===== src/rtl/noc_local_ni.sv =====
// Local network interface between a processing element and the L port of router_5p.
// Credit-based flit injection toward the router; buffered ejection with one credit pulse per consumed flit.
module noc_local_ni #(
  parameter int TX_DEPTH = 4,
  parameter int RX_DEPTH = 4,
  parameter int CREDITS  = 4
) (
  input  logic       clk,
  input  logic       rst,
  input  logic       pe_tx_valid,
  output logic       pe_tx_ready,
  input  logic [1:0] pe_tx_dx,
  input  logic [1:0] pe_tx_dy,
  input  logic [3:0] pe_tx_payload,
  output logic [7:0] Data_out,
  output logic       val_out,
  input  logic       ret_in,
  input  logic [7:0] Data_in,
  input  logic       val_in,
  output logic       ret_out,
  output logic       pe_rx_valid,
  input  logic       pe_rx_ready,
  output logic [7:0] pe_rx_data,
  output logic [2:0] credit_cnt,
  output logic       err_credit,
  output logic       err_overflow
);

  localparam int TAW = $clog2(TX_DEPTH);
  localparam int RAW = $clog2(RX_DEPTH);
  localparam logic [2:0] CRED_MAX = 3'(CREDITS);

  logic [7:0] tx_mem_r [TX_DEPTH];
  logic [7:0] rx_mem_r [RX_DEPTH];
  logic [TAW:0] tx_wptr_r, tx_rptr_r;
  logic [RAW:0] rx_wptr_r, rx_rptr_r;
  logic [2:0] credit_cnt_r, credit_nxt_s;
  logic       credit_err_s;
  logic [7:0] data_out_r;
  logic       val_out_r, ret_out_r, err_credit_r, err_overflow_r;
  logic       tx_empty_s, tx_full_s, tx_push_s, issue_s;
  logic       rx_empty_s, rx_full_s, rx_pop_s, rx_wr_s;

  // Extra pointer MSB distinguishes full from empty when the index bits match.
  assign tx_empty_s = (tx_wptr_r == tx_rptr_r);
  assign tx_full_s  = (tx_wptr_r[TAW] != tx_rptr_r[TAW]) && (tx_wptr_r[TAW-1:0] == tx_rptr_r[TAW-1:0]);
  assign rx_empty_s = (rx_wptr_r == rx_rptr_r);
  assign rx_full_s  = (rx_wptr_r[RAW] != rx_rptr_r[RAW]) && (rx_wptr_r[RAW-1:0] == rx_rptr_r[RAW-1:0]);

  assign tx_push_s = pe_tx_valid & ~tx_full_s;
  assign issue_s   = ~tx_empty_s & (credit_cnt_r != 3'd0);
  assign rx_pop_s  = ~rx_empty_s & pe_rx_ready;
  assign rx_wr_s   = val_in & (~rx_full_s | rx_pop_s);

  // Credit next-state: issue consumes, ret_in returns, both together cancel.
  always_comb begin
    credit_nxt_s = credit_cnt_r;
    credit_err_s = 1'b0;
    case ({issue_s, ret_in})
      2'b10: credit_nxt_s = credit_cnt_r - 3'd1;
      2'b01: begin
        if (credit_cnt_r == CRED_MAX) begin
          credit_err_s = 1'b1;
        end else begin
          credit_nxt_s = credit_cnt_r + 3'd1;
        end
      end
      default: credit_nxt_s = credit_cnt_r;
    endcase
  end

  // Injection path: TX FIFO pointers, registered flit stage and credit counter.
  always_ff @(posedge clk) begin
    if (rst) begin
      tx_wptr_r    <= '0;
      tx_rptr_r    <= '0;
      data_out_r   <= 8'h00;
      val_out_r    <= 1'b0;
      credit_cnt_r <= CRED_MAX;
      err_credit_r <= 1'b0;
    end else begin
      if (tx_push_s) begin
        tx_mem_r[tx_wptr_r[TAW-1:0]] <= {pe_tx_dx, pe_tx_dy, pe_tx_payload};
        tx_wptr_r <= tx_wptr_r + 1'b1;
      end
      if (issue_s) begin
        tx_rptr_r <= tx_rptr_r + 1'b1;
      end
      data_out_r   <= issue_s ? tx_mem_r[tx_rptr_r[TAW-1:0]] : 8'h00;
      val_out_r    <= issue_s;
      credit_cnt_r <= credit_nxt_s;
      err_credit_r <= err_credit_r | credit_err_s;
    end
  end

  // Ejection path: RX FIFO, credit return pulse and overflow flag.
  always_ff @(posedge clk) begin
    if (rst) begin
      rx_wptr_r      <= '0;
      rx_rptr_r      <= '0;
      ret_out_r      <= 1'b0;
      err_overflow_r <= 1'b0;
    end else begin
      if (rx_wr_s) begin
        rx_mem_r[rx_wptr_r[RAW-1:0]] <= Data_in;
        rx_wptr_r <= rx_wptr_r + 1'b1;
      end
      if (rx_pop_s) begin
        rx_rptr_r <= rx_rptr_r + 1'b1;
      end
      ret_out_r      <= rx_pop_s;
      err_overflow_r <= err_overflow_r | (val_in & rx_full_s & ~rx_pop_s);
    end
  end

  assign pe_tx_ready  = ~tx_full_s;
  assign Data_out     = data_out_r;
  assign val_out      = val_out_r;
  assign ret_out      = ret_out_r;
  assign pe_rx_valid  = ~rx_empty_s;
  assign pe_rx_data   = rx_empty_s ? 8'h00 : rx_mem_r[rx_rptr_r[RAW-1:0]];
  assign credit_cnt   = credit_cnt_r;
  assign err_credit   = err_credit_r;
  assign err_overflow = err_overflow_r;

endmodule

===== config.mk =====
export PLATFORM = ihp-sg13g2
export DESIGN_NAME = noc_local_ni
export DESIGN_NICKNAME = d
export VERILOG_FILES = /design/src/rtl/noc_local_ni.sv
export SDC_FILE = /design/constraint.sdc
export NUM_CORES = 1
export LEC_CHECK = 0
export ABC_AREA = 0
export BUFFER_PORTS_ARGS = -buffer_cell sg13g2_buf_2
export CAP_MARGIN = 20
export CORE_ASPECT_RATIO = 1.75
export CORE_UTILIZATION = 35
export DETAILED_ROUTE_END_ITERATION = 8
export PLACE_DENSITY = 0.56
export SLEW_MARGIN = 20
export SYNTH_ARGS = -nofsm -noshare
export SYNTH_HDL_FRONTEND = slang
export SYNTH_SLANG_ARGS = --single-unit

===== constraint.sdc =====
create_clock -name clk -period 1.2 [get_ports clk]
set_input_delay 0.24 -clock clk [delete_from_list [all_inputs] [get_ports clk]]
set_output_delay 0.24 -clock clk [all_outputs]
set_load 0.02 [all_outputs]

==> flow_summary_export.csv, run 1 <==
group,metric,value,unit
drt,first_pass_iters,4,
timing,finalSetupViolCount,9,
grt,grt_max_degree,17,
timing,timing.fmax,0.7842,GHz
grt,grt_overflow_total,0,
synthesis,synth_cells,296,
floorplan,boundaryPins,47,
place,port_buffers,46,
timing,drv_fanout,1,
pwr,power_leakage,774.5,nW
clocking,clk_latency,0.29,ns
setup_path,critPathMaxStageDelay,0.18,ns
final_layout,final_area,0.01006,sq mm
floorplan,die_area,0.03357,sq mm
setup_path,path_delay_family,"simple AND/OR/NAND/NOR gates",
floorplan,coreArea,0.02138,sq mm
grt,grtUsageTotal,5.474,%
drt,via_count,2570,
pwr,peakVddDrop,28.69,mV
pwr,powerDensity,1106,mW/mm^2
run,max_cap_viol_count,0,
synthesis,syn_area,0.007575,sq mm
place,dp_hpwl,9299,um
drt,drt-initial-drc-count,86,
timing,clock_skew,0.003530,ns
synthesis,synth_seq_cells,93,
clocking,cts-htree-levels,4,
clocking,cts_tree,"done",
final_layout,seqCellArea,0.004574,sq mm
final_layout,fill_cells,1233,
timing,slew_headroom,91.01,%
final_layout,stdcell_count,502,
final_layout,final_common_cell,"tiehi",
drt,drc,0,
setup_path,path_cells,"xor2_1 -> nand3b_1 -> buf_4 -> and2_1 -> buf_8",
drt,wl_per_cell,24.92,um
timing,rsz0062_at_grt,"yes",
synthesis,post_synth_num_cell_types,23,
clocking,cts_root_buf,"buf_8",
final_layout,utilization,47.05,%
final_layout,drive_gt1_share,19.32,%
final_layout,diodes,0,
setup_path,end_kind,"primary output",
floorplan,fp.dieH,229.6,um
place,detailedPlace.worstSlack,0.02576,ns
final_layout,multi_input_area,0.002865,sq mm
setup_path,startpoint_type,"flip-flop",
timing,fin_crit_sh,106.3,%
setup_path,worstPathMaxFanout,7,
synthesis,yosysWarnings,1,
floorplan,num_rows,51,
synthesis,synth_top_area_share,60.14,%
setup_path,cp-startpoint,"rx_rptr_r[2]",
hold_path,worstHoldPathType,"in2reg",
timing,period_needed,1.275,ns
synthesis,avgSynthCellArea,25.59,sq um
timing,fin_tns_setup,-0.6313,ns
setup_path,arrival,1.04,ns
status,run_status,"finished with violations",
synthesis,ys_seq_area_share,60.14,%
synthesis,synthTopCellsByArea,"dfrbpq_1 (60%), mux2_1 (16%), mux4_1 (8.0%), and2_1 (2.0%), nor2_1 (1.9%)",
floorplan,start_util,35.44,%
timing,final-max-slew-violation-count,0,
drt,vias_per_cell,5.120,
setup_path,endpoint,"pe_rx_data[0]",
final_layout,syn_to_final_growth,32.77,%
setup_path,crit_slowest_cell,"dfrbpq_2",
setup_path,r2r_start,"rx_rptr_r[0]",
clocking,cts.clk_slew.worst_paths,0.03,ns
grt,grt_pass1_vias,2906,
timing,hold_viol_final,0,
timing,holdWs,0.1209,ns
place,post_dp_cell_area,0.008938,sq mm
setup_path,rrSetupSlack,0.06,ns
place,place_congestion,0.4686,
status,violations,"max-fanout violations, negative setup slack",
floorplan,die_w,146.2,um
floorplan,tap_cells,0,
place,dp.cells,456,
setup_path,r2r_cells,8,
clocking,cts_buffers,17,
setup_path,crit_type,"reg2out",
timing,setup_slack,-0.07517,ns
clocking,cts_max_path_buffers,2,
pwr,fin_total_pwr,11.12,mW
clocking,cts_sinks,93,
final_layout,nets,512,
synthesis,synth_area_leader_cell,"dfrbpq_1",
grt,grt_pass1_wl,20070,um
grt,antenna_found_initial,0,
setup_path,cp.depth,5,
drt,antenna_left,0,
setup_path,path_buf_inv,2,
final_layout,final_cell_mix,"tiehi (93), dfrbpq_1 (83), mux2_1 (66), buf_1 (44), buf_2 (44)",
drt,wl,12510,um
setup_path,timing.rr.end,"rx_mem_r[3][0]",
setup_path,critical_path_required,0.96,ns
timing,tightest_slew,0.2254,ns
cell usage after synthesis, drive strengths merged:
cell type / instances
nor2b: 1
xnor2: 9
a21o: 3
and4: 1
inv: 8
mux4: 16
mux2: 66
nand2: 7
nand4: 5
xor2: 9
nor2: 20
buf: 12
dfrbpq: 93
a22oi: 3
nor3: 8
nand3: 6
and2: 17
tiehi: 1
a21oi: 6
nand3b: 5
power by group:
group / switching (mW) / internal (mW) / total [mW]
logic: 0.917 / 1.36 / 2.28
clock network: 0.962 / 2.10 / 3.07
registers: 0.324 / 5.45 / 5.78
cell type report:
class                      instances  area share, %
clock inverter                     3         0.1624
multi-input combinational        182          28.49
timing repair buffer              95          10.48
sequential                        93          45.48
clock buffer                      28          8.245
tie                               93          6.711
inverter                           8         0.4330
cells by family (layout without fill, tap and decap cells):
kind of cell | count (synthesis) | after routing | synth area share, %
buffers and inverters | 20 | 134 | 1.964
AOI/OAI and AO/OA | 12 | 12 | 1.651
DFF | 93 | 93 | 60.14
xor gates and xnor gates | 18 | 18 | 3.449
muxes | 82 | 82 | 23.86
and+or+nand+nor | 70 | 70 | 8.838
other | 1 | 93 | 0.09581
state kept, by name, indices dropped and copies added (netlist names), named ones only:
signal / flops
tx_wptr_r: 3
rx_mem_r: 32
err_overflow: 1
tx_rptr_r: 3
err_credit: 1
ret_out: 1
rx_wptr_r: 3
credit_cnt: 3
rx_rptr_r: 3
Data_out: 8
val_out: 1
tx_mem_r: 32
worst reg2reg max path: cells and delay by family (launching register included):
family	cells	stage delay, ns
simple gates	3	0.24
flops	1	0.19
xor+xnor	1	0.11
buf+inv	3	0.32
mux	1	0.16
metal layers:
metal   wire length, um  part of all wire, %  vias to the layer above  track usage (%)
Metal5                0                    0                        -                0
Metal4              113                 0.90                        0                0
Metal3             4696                   38                       17            7.421
Metal2             7701                   62                     1094            15.54
Metal1                -                    -                     1459                -
repair_timing:
action / in CTS / in global routing
endpoints found under the hold margin: 0 / 0
pin swaps: 8 / 19
hold buffers: 0 / 0
endpoints found under the setup margin: 10 / 77
setup buffers: 7 / 10
gates resized for setup: 15 / 10
worst min-delay path by stage:
stage / from / end / depth (start not counted)
3_5_place_dp: err_credit / err_credit / 2
6_report: rst / err_overflow / 2
2_1_floorplan: rx_mem_r[1][0] / rx_mem_r[1][0] / 1
5_1_grt: rst / err_overflow / 2
4_1_cts: rst / err_overflow / 2
3_3_place_gp: err_overflow / err_overflow / 2
Power figures use the tool's default switching activity.
==> run 2: changes to the inputs <==
--- a/config.mk
+++ b/config.mk
@@ -8,7 +8,7 @@
 export ABC_AREA = 0
 export BUFFER_PORTS_ARGS = -buffer_cell sg13g2_buf_2
 export CAP_MARGIN = 20
-export CORE_ASPECT_RATIO = 1.75
+export CORE_ASPECT_RATIO = 1.4
 export CORE_UTILIZATION = 35
 export DETAILED_ROUTE_END_ITERATION = 8
 export PLACE_DENSITY = 0.56
==> flow_summary_export.csv, run 2 (synthesized netlist as in run 1, its figures left out) <==
group,metric,value,unit
clocking,cts_buffers,17,
grt,grt_pass1_vias,2889,
place,place_congestion,0.4907,
drt,antenna_left,0,
hold_path,worstHoldPathType,"in2reg",
final_layout,diodes,0,
pwr,powerDensity,1107,mW/mm^2
pwr,p_sw_share,19.90,%
status,run_status,"finished with violations",
pwr,power_leakage,752.5,nW
clocking,cts_tree,"done",
status,violations,"max-fanout violations, negative setup slack",
drt,drc,0,
hold_path,min_from,"rst",
clocking,cts_max_path_buffers,2,
setup_path,end_kind,"primary output",
timing,slew_headroom,88.85,%
floorplan,coreArea,0.02107,sq mm
timing,hold_viol_final,0,
pwr,p_int,8.905,mW
timing,setup_slack,-0.1169,ns
grt,antenna_found_initial,0,
pwr,p_seq_share,52.0,%
timing,clock_skew,0.009541,ns
final_layout,final_area,0.01004,sq mm
floorplan,boundaryPins,47,
final_layout,fill_cells,1218,
pwr,peakVddDrop,9.397,mV
final_layout,final_cell_mix,"tiehi (93), dfrbpq_1 (83), mux2_1 (66), buf_2 (45), buf_1 (44)",
grt,grt_max_degree,17,
setup_path,crit_type,"reg2out",
setup_path,cp-startpoint,"rx_wptr_r[2]",
setup_path,arrival,1.08,ns
clocking,clk_latency,0.30,ns
drt,first_pass_iters,4,
drt,wl_per_cell,24.36,um
final_layout,syn_to_final_growth,32.60,%
final_layout,drive_gt1_share,19.32,%
grt,grtUsageTotal,5.163,%
place,post_dp_cell_area,0.008945,sq mm
timing,finalSetupViolCount,9,
clocking,cts-htree-levels,4,
place,port_buffers,46,
drt,wl,12230,um
final_layout,final_common_cell,"tiehi",
clocking,cts.clk_slew.worst_paths,0.03,ns
floorplan,die_w,159.3,um
pwr,switching_power,2.212,mW
clocking,hold_buffers,0,
setup_path,r2r_start,"rx_wptr_r[2]",
floorplan,tap_cells,0,
pwr,pwr-share-comb,20.3,%
run,max_cap_viol_count,0,
setup_path,critical_path_required,0.96,ns
timing,tightest_slew,0.2796,ns
setup_path,startpoint_type,"flip-flop",
clocking,cts_root_buf,"buf_8",
floorplan,num_rows,45,
timing,fin_tns_setup,-0.9135,ns
drt,drt-initial-drc-count,130,
floorplan,start_util,35.96,%
final_layout,utilization,47.68,%
place,dp_hpwl,8898,um
floorplan,fp.dieH,209.1,um
pwr,power_frac_clock,27.7,%
timing,period_needed,1.317,ns
floorplan,die_area,0.03331,sq mm
drt,vias_per_cell,5.116,
pwr,fin_total_pwr,11.12,mW
clocking,cts_sinks,93,
final_layout,nets,512,
timing,drv_fanout,1,
grt,grt_pass1_wl,19210,um
timing,timing.fmax,0.7594,GHz
drt,via_count,2568,
timing,fin_crit_sh,109.7,%
timing,rsz0062_at_grt,"yes",
grt,grt_overflow_total,0,
timing,final-max-slew-violation-count,0,
setup_path,worstPathMaxFanout,8,
[run 2: metal layers]
layer	share of wire [%]	vias up	wire, um	GRT usage (%)
Metal1	-	1459	-	-
Metal2	60	1105	7363	13.80
Metal3	40	4	4849	7.576
Metal4	0.15	0	18	0
Metal5	0	-	0	0
[run 2: critical path: stages (launching register included)]
cell and delay, ns:
dfrbpq_2 0.18, xor2_1 0.12, nand3b_1 0.18, buf_8 0.13, and2_1 0.09, buf_8 0.08
[run 2: layout make-up]
class / instances / area [sq um] / share of cell area (%)
clock buffer: 28 / 829.2 / 8.255
clock inverter: 3 / 16.33 / 0.1626
inverter: 8 / 43.55 / 0.4335
multi-input combinational: 182 / 2867 / 28.54
sequential: 93 / 4574 / 45.54
tie: 93 / 675.0 / 6.720
timing repair buffer: 95 / 1040 / 10.35
[run 2: worst paths after layout]
path	end	slack [ns]	cells past startpoint
worst min register to register	err_overflow	0.29	2
worst min-delay path	err_credit	0.11	2
worst max-delay path	pe_rx_data[4]	-0.12	5
worst max register to register	rx_mem_r[1][4]	0.04	8
[run 2: power by group through the flow]
stage / combinational, mW / sequential [mW] / clock, mW
final: 2.25 / 5.78 / 3.08
after global routing: 2.45 / 5.86 / 3.26
after CTS: 2.19 / 5.79 / 3.15
after detailed placement: 2.07 / 5.83 / 0
after global placement: 2.04 / 5.81 / 0
after floorplan: 1.47 / 5.79 / 0
[run 2: metrics by stage]
step	hold slack, ns	cells	worst slack [ns]
floorplan	0.2986	388	-0.1503
global placement	0.2742	457	0.03356
detailed placement	0.2855	457	0.01313
CTS	0.1091	494	-0.1534
global route	0.1060	502	-0.2065
finish	0.1062	502	-0.1169
[run 2: repair_timing]
action,CTS,global route
resized for setup,10,14
setup buffers,6,11
endpoints found under the setup margin,10,68
pin swaps,4,10
